--- src/rtl/llc_cmd_dispatcher.sv ---
// In-order, flow-controlled command issue to the LLC with illegal-code filtering.
// Optional per-class issue counters are built when LLC_DISPATCH_COUNT_EN is defined.
module llc_cmd_dispatcher #(
  parameter int CMDSIZE   = 4,
  parameter int ADDR_BITS = 32,
  parameter int DEPTH     = 4
) (
  input  logic                 clk,
  input  logic                 rst_n,
  input  logic                 in_valid,
  output logic                 in_ready,
  input  logic [CMDSIZE-1:0]   in_cmd,
  input  logic [ADDR_BITS-1:0] in_addr,
  output logic                 llc_strobe,
  output logic [CMDSIZE-1:0]   llc_cmd,
  output logic [ADDR_BITS-1:0] llc_addr,
  input  logic                 llc_busy,
  output logic                 idle,
  output logic [15:0]          drop_cnt,
  output logic [31:0]          rd_cnt,
  output logic [31:0]          wr_cnt,
  output logic [31:0]          snp_cnt,
  output logic [31:0]          ctl_cnt
);

  localparam int AW = $clog2(DEPTH);

  typedef enum logic [1:0] {IDLE, ISSUE, GAP} state_t;

  state_t                 state, state_nx;
  logic [CMDSIZE-1:0]     cmd_mem  [DEPTH];
  logic [ADDR_BITS-1:0]   addr_mem [DEPTH];
  logic [AW:0]            wr_ptr, rd_ptr, wr_ptr_vis;
  logic                   full, empty, head_avail;
  logic                   cmd_legal, accept, push, drop, pop;
  logic [CMDSIZE-1:0]     head_cmd;

  assign full       = (wr_ptr[AW] != rd_ptr[AW]) && (wr_ptr[AW-1:0] == rd_ptr[AW-1:0]);
  assign empty      = (wr_ptr == rd_ptr);
  // Read side compares against a one-cycle-delayed write pointer, so a fresh
  // entry becomes poppable only on the cycle after it was written.
  assign head_avail = (wr_ptr_vis != rd_ptr);
  assign head_cmd   = cmd_mem[rd_ptr[AW-1:0]];

  assign in_ready = !full;
  assign idle     = empty && (state == IDLE);

  assign cmd_legal = (in_cmd <= CMDSIZE'(6)) || (in_cmd == CMDSIZE'(8)) || (in_cmd == CMDSIZE'(9));
  assign accept    = in_valid && in_ready;
  assign push      = accept && cmd_legal;
  assign drop      = accept && !cmd_legal;

  always_ff @(posedge clk) begin
    if (push) begin
      cmd_mem[wr_ptr[AW-1:0]]  <= in_cmd;
      addr_mem[wr_ptr[AW-1:0]] <= in_addr;
    end
  end

  always_ff @(posedge clk or negedge rst_n) begin
    if (!rst_n) begin
      wr_ptr     <= '0;
      wr_ptr_vis <= '0;
      rd_ptr     <= '0;
    end else begin
      wr_ptr_vis <= wr_ptr;
      if (push) wr_ptr <= wr_ptr + (AW+1)'(1);
      if (pop)  rd_ptr <= rd_ptr + (AW+1)'(1);
    end
  end

  always_ff @(posedge clk or negedge rst_n) begin
    if (!rst_n) state <= IDLE;
    else        state <= state_nx;
  end

  always_comb begin
    state_nx = state;
    case (state)
      IDLE:    if (head_avail && !llc_busy) state_nx = ISSUE;
      ISSUE:   state_nx = GAP;
      GAP:     if (!llc_busy) state_nx = IDLE;
      default: state_nx = IDLE;
    endcase
  end

  always_comb begin
    pop = 1'b0;
    if (state == IDLE && head_avail && !llc_busy) pop = 1'b1;
  end

  always_ff @(posedge clk or negedge rst_n) begin
    if (!rst_n) begin
      llc_strobe <= 1'b0;
      llc_cmd    <= '0;
      llc_addr   <= '0;
      drop_cnt   <= '0;
    end else begin
      llc_strobe <= pop;
      if (pop) begin
        llc_cmd  <= head_cmd;
        llc_addr <= addr_mem[rd_ptr[AW-1:0]];
      end
      if (drop && drop_cnt != '1) drop_cnt <= drop_cnt + 16'd1;
    end
  end

`ifdef LLC_DISPATCH_COUNT_EN
  always_ff @(posedge clk or negedge rst_n) begin
    if (!rst_n) begin
      rd_cnt  <= '0;
      wr_cnt  <= '0;
      snp_cnt <= '0;
      ctl_cnt <= '0;
    end else if (pop) begin
      if (head_cmd == CMDSIZE'(0) || head_cmd == CMDSIZE'(2))
        rd_cnt <= rd_cnt + 32'd1;
      else if (head_cmd == CMDSIZE'(1))
        wr_cnt <= wr_cnt + 32'd1;
      else if (head_cmd >= CMDSIZE'(3) && head_cmd <= CMDSIZE'(6))
        snp_cnt <= snp_cnt + 32'd1;
      else
        ctl_cnt <= ctl_cnt + 32'd1;
    end
  end
`else
  assign rd_cnt  = '0;
  assign wr_cnt  = '0;
  assign snp_cnt = '0;
  assign ctl_cnt = '0;
`endif

endmodule

--- config.mk ---
export PLATFORM = ihp-sg13g2
export DESIGN_NAME = llc_cmd_dispatcher
export DESIGN_NICKNAME = d
export VERILOG_FILES = /design/src/rtl/llc_cmd_dispatcher.sv
export SDC_FILE = /design/constraint.sdc
export NUM_CORES = 1
export LEC_CHECK = 0
export ABC_AREA = 1
export BUFFER_PORTS_ARGS = -buffer_cell sg13g2_buf_2
export CAP_MARGIN = 15
export CORE_ASPECT_RATIO = 0.5
export CORE_MARGIN = 35
export CORE_UTILIZATION = 55
export CTS_CLUSTER_DIAMETER = 120
export DETAILED_ROUTE_END_ITERATION = 10
export PLACE_DENSITY = 0.87
export SLEW_MARGIN = 30
export SYNTH_ARGS = -nofsm -noshare
export SYNTH_HDL_FRONTEND = slang
export SYNTH_SLANG_ARGS = --single-unit
--- constraint.sdc ---
create_clock -name clk -period 1.8 [get_ports clk]
set_input_delay 0.27 -clock clk [delete_from_list [all_inputs] [get_ports clk]]
set_output_delay 0.27 -clock clk [all_outputs]
set_load 0.005 [all_outputs]
==> results of run 1 <==
-- worst max path at each step --
stage,startpoint,to
detailed placement,in_cmd[2],addr_mem[2][5]
global route,drop_cnt[0],drop_cnt[7]
global placement,in_cmd[2],addr_mem[2][5]
floorplan,drop_cnt[0],drop_cnt[4]
CTS,rd_ptr[0],addr_mem[0][16]
finish,drop_cnt[0],drop_cnt[6]
-- worst max-delay path, stage by stage (launching register included) --
cell and delay, ps:
dfrbpq_1 240, nand2_2 100, nor3_2 90, nand4_1 140, nor3_2 110, nand3_1 130, nor3_2 130, nand3_1 130
buf_1 160, buf_2 140, nand3_1 60, nand2_2 50
-- state kept, by name, indices dropped and copies added (netlist names) --
register and count:
llc_addr 32, rd_ptr 3, drop_cnt 16, wr_ptr_vis 3, state 2, cmd_mem 16, addr_mem 128, wr_ptr 3
llc_strobe 1, llc_cmd 4
-- final cells by class --
cell class	count	area, um^2
inverter	55	299
clock buffer	33	1390
timing repair buffer	208	1730
multi-input combinational	620	5660
sequential	208	10200
tie	272	1970
fill	1323	9290
-- Yosys cell counts (all sizes together), types with 5 or more instances --
library cell  count  share of area
nand3            60          0.031
buf             192          0.081
o21ai           147          0.076
xnor2            12         0.0099
nand2b           74          0.038
nor2             13         0.0054
dfrbpq          208           0.58
a22oi            36          0.022
a21o             36          0.026
xor2              5         0.0041
nor2b             5         0.0026
a21oi            42          0.022
nand2           183          0.080
inv              55          0.017
nor3              6         0.0043
-- placed cells by master, fill, tap and decap left out --
cell / netlist / routed
xnor2_1: 12 / 12
buf_4: 3 / 3
nor2b_1: 5 / 4
nand4_1: 1 / 1
tielo: 1 / 128
xor2_1: 5 / 5
buf_16: 0 / 28
nand2b_1: 74 / 74
nand3_1: 60 / 60
a21oi_1: 42 / 42
tiehi: 1 / 144
a22oi_1: 36 / 36
nor2b_2: 0 / 1
buf_1: 188 / 93
o21ai_1: 147 / 147
nand2_1: 161 / 161
buf_8: 1 / 5
nor3_1: 3 / 3
a21o_1: 36 / 36
nand2_2: 22 / 22
dfrbpq_1: 208 / 208
nor3_2: 3 / 3
buf_2: 0 / 112
nor2_1: 13 / 13
inv_1: 55 / 55
-- metrics by stage --
step                      hold WS [ps]  setup WS, ps  utilization
after floorplan                    219           188            -
after global placement             243           172        0.650
after detailed placement           252          65.2        0.650
after CTS                          165           167        0.695
after global routing               172          36.7        0.696
final                              173           204        0.696
-- power by group --
group | switching (mW) | internal [mW] | total [mW]
Clock | 1.30 | 2.45 | 3.75
Combinational | 2.31 | 1.64 | 3.95
Sequential | 0.701 | 8.94 | 9.65
Total | 4.31 | 13.0 | 17.3
-- routing by layer --
layer	share of wire	GRT usage
Metal4	0.029	0
Metal2	0.55	0.199
Metal5	0	0
Metal3	0.42	0.120
-- cells by family (layout without fill, tap and decap cells) --
kind of cell | Yosys count | after routing | share of synthesized area
AO/OA/AOI/OAI | 261 | 261 | 0.146
XOR/XNOR | 17 | 17 | 0.0140
buffers and inverters | 247 | 296 | 0.0984
flip-flops | 208 | 208 | 0.579
other | 2 | 272 | 0.000825
AND/OR/NAND/NOR | 342 | 342 | 0.162
-- repair_timing --
action,in CTS,in global routing
resized for setup,0,2
endpoints found under the setup margin,0,33
setup buffers,0,1
==> flow_metrics.py, run 1 <==
metrics = {
    "global_route": {
        "overflow": 0,
        "antenna_found_initial": 0,
        "grt_util_all_layers": 0.0778,
        "grt_pass1_vias": 7928,
        "grt_pass1_wl_mm": 58.8,
        "grt_max_degree": 9,
    },
    "logic_synthesis": {
        "synth_cells": 1077,
        "synth.avg_cell_area_um2": 16.3,
        "yosysSeqAreaShare": 0.579,
        "yosysUniqueCellTypes": 22,
        "synth_warnings": 1,
        "syn_area_mm2": 0.0176,
        "ys_ff_latch": 208,
        "ys.flop_type": "dfrbpq_1",
    },
    "clock_tree": {
        "cts_hold_buf": 0,
        "clock_latency_ps": 300,
        "root_buffer": "buf_8",
        "cts_tree": "built",
        "path_clk_slew_ps": 30,
        "cts_buffer_depth": 3,
        "ctsHtreeMaxLevel": 2,
        "cts_made_buffers": 31,
        "cts_sinks": 208,
    },
    "cells_and_area": {
        "final_area_mm2": 0.0213,
        "final_cells": 1396,
        "fin_nets": 1436,
        "area_growth_pct": 20.8,
        "n_antenna_cell": 0,
        "drive_above_1_share": 0.125,
    },
    "placed_design": {
        "hpwl_mm": 30.9,
        "place_congestion": 0.581,
        "port_buffers": 94,
        "dp_cells": 1362,
        "dpl_cell_area_mm2": 0.0198,
    },
    "power_and_ir_drop": {
        "p_per_area_mw_per_mm2": 816,
        "p_leak_nw": 732,
        "ir_drop_v": 0.0105,
        "fin_total_pwr_mw": 17.3,
    },
    "hold_path": {
        "min_path_cells": 3,
        "hold_path_class": "in2reg",
        "whs_endpoint": "state[1]",
        "hold_start": "llc_busy",
    },
    "worst_setup_path": {
        "r2r_setup_slack_ps": 200,
        "required_ps": 1980,
        "worstPathArrival_ps": 1780,
        "worstReg2RegStart": "drop_cnt[0]",
        "cp-end-kind": "flip-flop",
        "path_class": "reg2reg",
        "worst-path-max-fanout": 8,
        "crit_path_start_kind": "flip-flop",
        "reg2reg_depth": 11,
        "r2r_end": "drop_cnt[6]",
    },
    "floorplanning": {
        "start_util": 0.576,
        "core-area_mm2": 0.0305,
        "taps": 0,
        "rows": 32,
        "die_w_um": 323,
        "die-height_um": 196,
        "dieArea_mm2": 0.0635,
        "ios": 223,
    },
    "timing": {
        "min_period_over_period": 0.887,
        "hold_violations": 0,
        "maxSlewHeadroom": 0.895,
        "max_freq_ghz": 0.627,
        "finalSetupViolCount": 0,
        "tightest_slew_ps": 264,
        "grt_setup_unrepaired": "false",
        "skew_ps": 9.29,
        "report.final.slew_viol_count": 0,
        "drv_fanout": 0,
        "post-route-min-period_ps": 1600,
        "fin_setup_tns_ps": 0,
    },
    "drt": {
        "drt_iter0_drc": 469,
        "ant_nets": 0,
        "routed-wl-metal3_mm": 16.5,
        "dr_wl_metal4_mm": 1.15,
        "drcViolationCount": 0,
        "vias_per_cell": 5.56,
        "drtPass1Iterations": 5,
        "num_vias": 7767,
        "drt-wirelength-per-cell_um": 28.2,
        "routed_wl_mm": 39.4,
        "wl_metal2_mm": 21.8,
    },
    "run": {
        "drv_cap": 0,
    },
    "status": {
        "outcome": "finished clean",
    },
}
Power figures use the tool's default switching activity.
==> run 2, diff against run 1 <==
CORE_UTILIZATION = 30   (was 55)
PLACE_DENSITY = 0.54   (was 0.87)
==> flow_metrics.py, run 2 (synthesis results as in run 1) <==
metrics = {
    "status": {
        "outcome": "finished clean",
    },
    "hold_path": {
        "hold_path_class": "in2reg",
        "min_path_cells": 3,
        "whs_endpoint": "state[1]",
        "hold_start": "llc_busy",
    },
    "global_route": {
        "antenna_found_initial": 0,
        "grt_max_degree": 9,
        "grt_util_all_layers": 0.0487,
        "overflow": 0,
        "grt_pass1_vias": 7845,
        "grt_pass1_wl_mm": 57.2,
    },
    "floorplanning": {
        "rows": 44,
        "core-area_mm2": 0.0569,
        "die-height_um": 241,
        "ios": 223,
        "dieArea_mm2": 0.0995,
        "start_util": 0.309,
        "taps": 0,
        "die_w_um": 413,
    },
    "timing": {
        "grt_setup_unrepaired": "false",
        "fin_setup_tns_ps": 0,
        "min_period_over_period": 0.875,
        "maxSlewHeadroom": 0.889,
        "finalSetupViolCount": 0,
        "holdWs_ps": 220,
        "report.final.slew_viol_count": 0,
        "skew_ps": 4.69,
        "post-route-min-period_ps": 1570,
        "max_freq_ghz": 0.635,
        "drv_fanout": 0,
        "tightest_slew_ps": 278,
        "hold_violations": 0,
    },
    "cells_and_area": {
        "fin_nets": 1451,
        "largest_reg_flops": 128,
        "n_antenna_cell": 0,
        "layout_common_cells": "dfrbpq_1 (208), nand2_1 (161), o21ai_1 (147)",
        "layout_commonest_cell": "dfrbpq_1",
        "drive_above_1_share": 0.118,
        "area_growth_pct": 22.1,
    },
    "worst_setup_path": {
        "cp-end-kind": "flip-flop",
        "path_delay_family": "simple AND/OR/NAND/NOR gates",
        "worstPathArrival_ps": 1680,
        "worstReg2RegStart": "wr_ptr[1]",
        "slowest_delay_ps": 230,
        "reg2reg_depth": 8,
        "worstSetupPathDepth": 8,
        "worst_path_most_repeated_cell": "nand3_1",
        "path_class": "reg2reg",
        "crit_path_start_kind": "flip-flop",
        "required_ps": 1910,
        "crit_slowest_cell": "nand3_1",
        "worst-path-max-fanout": 8,
        "r2r_setup_slack_ps": 230,
        "crit_path_cell_trace": "xnor2_1, nand3_1, nand2_1, nor2b_1, nand3_1, buf_2, buf_1, o21ai_1",
        "critPathBufInv": 2,
        "r2r_end": "addr_mem[1][2]",
        "crit_start": "wr_ptr[1]",
    },
    "placed_design": {
        "place_congestion": 0.559,
        "hpwl_mm": 31.3,
        "port_buffers": 94,
    },
    "drt": {
        "top_layer": "Metal4",
        "routed_wl_mm": 38.4,
        "drt_iter0_drc": 227,
        "wl_metal2_mm": 21.4,
        "drcViolationCount": 0,
        "routed-wl-metal3_mm": 16.5,
        "dr_wl_metal4_um": 508,
        "num_vias": 7295,
        "vias_per_cell": 5.17,
        "drt-wirelength-per-cell_um": 27.2,
        "drtPass1Iterations": 4,
        "ant_nets": 0,
    },
    "power_and_ir_drop": {
        "p_per_area_mw_per_mm2": 813,
        "p_leak_nw": 2320,
        "ir_drop_v": 0.00802,
    },
    "clock_tree": {
        "ctsHtreeMaxLevel": 2,
        "clock_latency_ps": 250,
        "cts_made_buffers": 31,
        "cts_buffer_depth": 3,
        "path_clk_slew_ps": 20,
        "cts_tree": "built",
        "root_buffer": "buf_16",
        "cts_sinks": 208,
    },
    "run": {
        "drv_cap": 0,
    },
}
## run 2: changes by cell type in the layout (fill, tap and decap cells not counted)
cell	before	now
buf_1	93	115
buf_2	112	103
buf_16	28	33
buf_8	5	3
buf_4	3	2
nor2b_1	4	5
nor2b_2	1	0
## run 2: what timing repair did
item,in CTS,in global routing
setup buffers,0,0
gates resized for setup,0,1
hold buffers,0,0
setup endpoints to repair,0,2
## run 2: power breakdown
part	total, mW	switching (mW)	internal, mW
combinational	3.90	2.20	1.70
sequential	9.57	0.627	8.95
clock	4.01	1.34	2.66
total	17.5	4.16	13.3
## run 2: worst max-delay path by stage
| stage | endpoint | slack, ps |
|---|---|---|
| 2_1_floorplan | drop_cnt[4] | 190 |
| 3_3_place_gp | addr_mem[1][1] | 60 |
| 3_5_place_dp | addr_mem[1][6] | 20 |
| 4_1_cts | addr_mem[1][2] | 170 |
| 5_1_grt | addr_mem[1][2] | 9 |
| 6_report | addr_mem[1][2] | 230 |
## run 2: stage by stage
stage	instances	cell area (um^2)	setup WS, ps	power, mW	util
2_1_floorplan	1347	19600	188	12.0	-
4_1_cts	1411	21500	169	17.6	0.378
3_3_place_gp	1378	20000	64.6	13.5	0.351
6_report	1411	21500	226	17.5	0.378
3_5_place_dp	1378	20000	19.0	13.6	0.351
5_1_grt	1411	21500	8.85	18.4	0.378
## run 2: cell type report
class	instances	area, um^2
clock buffer	33	1500
multi-input combinational	620	5660
timing repair buffer	223	1870
fill	3594	35400
sequential	208	10200
inverter	55	299
tie	272	1970
## run 2: layer usage
| metal | vias to the layer above | global-route usage |
|---|---|---|
| Metal1 | 3996 | - |
| Metal2 | 3224 | 0.122 |
| Metal3 | 75 | 0.0773 |
| Metal4 | 0 | 0 |
| Metal5 | - | 0 |
## run 2: worst min-delay path, cell delays in order
cell      delay, ps
buf_2            60
nand2b_1         40
a21oi_1          50
==> run 3, diff against run 2 <==
CORE_UTILIZATION = 40   (was 30)
CTS_BUF_LIST = sg13g2_buf_2   (was unset)
PLACE_DENSITY = 0.67   (was 0.54)
SKIP_LAST_GASP = 1   (was unset)
==> flow_metrics.py, run 3 (synthesis results as in run 1) <==
metrics = {
    "timing": {
        "setup_ws_ps": 183,
        "tightest_slew_ps": 251,
        "report.final.slew_viol_count": 0,
        "skew_ps": 15.4,
        "fin_setup_tns_ps": 0,
        "finalSetupViolCount": 0,
        "max_freq_ghz": 0.618,
        "drv_fanout": 0,
        "maxSlewHeadroom": 0.900,
        "min_period_over_period": 0.898,
        "post-route-min-period_ps": 1620,
        "grt_setup_unrepaired": "false",
        "hold_violations": 0,
    },
    "global_route": {
        "grt_use_metal2": 0.141,
        "busiest_layer": "Metal2",
        "grt_max_degree": 9,
        "antenna_found_initial": 0,
        "grt_pass1_wl_mm": 54.8,
        "grt_pass1_vias": 7699,
        "overflow": 0,
        "grt_util_all_layers": 0.0573,
        "metal3_usage": 0.0923,
        "metal4_usage": 0,
    },
    "floorplanning": {
        "die_w_um": 367,
        "dieArea_mm2": 0.0800,
        "start_util": 0.414,
        "die-height_um": 218,
        "rows": 38,
        "core-area_mm2": 0.0425,
        "ios": 223,
        "taps": 0,
    },
    "placed_design": {
        "place_ws_ps": 127,
        "port_buffers": 94,
        "dpl_cell_area_mm2": 0.0199,
        "dp_cells": 1368,
        "place_congestion": 0.580,
        "hpwl_mm": 30.1,
    },
    "cells_and_area": {
        "final_cells": 1403,
        "final_area_mm2": 0.0203,
        "n_antenna_cell": 0,
        "area_growth_pct": 15.2,
        "drive_above_1_share": 0.126,
        "layout_commonest_cell": "dfrbpq_1",
        "largest_reg_flops": 128,
        "fin_nets": 1443,
        "fin_util": 0.477,
        "layout_common_cells": "dfrbpq_1 (207), nand2_1 (161), o21ai_1 (147)",
    },
    "clock_tree": {
        "cts_sinks": 208,
        "root_buffer": "buf_2",
        "clock_latency_ps": 410,
        "cts_made_buffers": 31,
        "path_clk_slew_ps": 100,
        "ctsHtreeMaxLevel": 2,
        "cts_setup_buffers": 0,
        "cts_tree": "built",
        "cts_buffer_depth": 3,
    },
    "worst_setup_path": {
        "path_class": "reg2reg",
        "crit_path_start_kind": "flip-flop",
        "worstPathArrival_ps": 1910,
        "required_ps": 2100,
        "cp-end-kind": "flip-flop",
        "worst-path-max-fanout": 7,
        "worstReg2RegStart": "drop_cnt[0]",
        "crit_start": "drop_cnt[0]",
        "worstSetupEndpoint": "drop_cnt[5]",
        "r2r_end": "drop_cnt[5]",
        "reg2reg_depth": 11,
        "r2r_setup_slack_ps": 180,
    },
    "drt": {
        "vias_per_cell": 5.22,
        "drt_iter0_drc": 250,
        "drt-wirelength-per-cell_um": 26.1,
        "routed_wl_mm": 36.6,
        "drcViolationCount": 0,
        "ant_nets": 0,
        "drtPass1Iterations": 4,
        "num_vias": 7321,
    },
    "power_and_ir_drop": {
        "p_per_area_mw_per_mm2": 721,
        "p_leak_nw": 1470,
        "ir_drop_v": 0.0179,
    },
    "run": {
        "drv_cap": 0,
    },
    "status": {
        "outcome": "finished clean",
    },
    "hold_path": {
        "hold_path_class": "in2reg",
    },
}
==> run 3: timing repair <==
action / in CTS / in global routing
hold buffers: 0 / 2
setup endpoints to repair: 0 / 3
resized for setup: 0 / 1
endpoints found under the hold margin: 0 / 2
==> run 3: how the worst min path moves through the flow <==
stage                     start         endpoint  slack, ps  cells past startpoint
floorplan             wr_ptr[2]    wr_ptr_vis[2]        220                      0
global placement      wr_ptr[2]    wr_ptr_vis[2]        230                      0
detailed placement    wr_ptr[2]    wr_ptr_vis[2]        230                      0
CTS                       rst_n      drop_cnt[2]         20                      1
global route        in_addr[30]  addr_mem[0][30]         40                      3
finish              in_addr[12]  addr_mem[1][12]         90                      3
==> run 3: critical path, stage by stage, from the launching register on <==
cell and delay, ps:
dfrbpq_1 260, nand2_2 90, nor3_2 100, nand4_1 150
nor3_2 100, nand3_1 130, nor3_2 130, nand3_1 180
nand2_2 150, buf_8 120, nand2_2 50, nand2_2 30
==> run 3: metal layers <==
metal	part of all wire	wire length, um
Metal3	0.44	16000
Metal2	0.56	20500
Metal5	0	0
Metal4	0.0058	212
==> run 3: area by class of cell <==
type                    count  area (um^2)
clock buffers              33          299
flip-flops and latches    208        10200
multi-input cells         620         5660
inverters                  55          299
repair buffers            215         1850
tie cells                 272         1970
fillers                  2552        22300
==> run 3: power by group <==
part	switching (mW)	total [mW]	internal, mW
Combinational	2.14	3.81	1.67
Clock	0.962	1.33	0.366
Sequential	0.641	9.47	8.83
Total	3.75	14.6	10.9
==> run 3: metrics by stage <==
step | power, mW | hold WS (ps)
2_1_floorplan | 12.0 | 219
6_report | 14.6 | 91.9
3_3_place_gp | 13.3 | 229
5_1_grt | 15.4 | 38.0
4_1_cts | 14.7 | 19.1
3_5_place_dp | 13.5 | 233
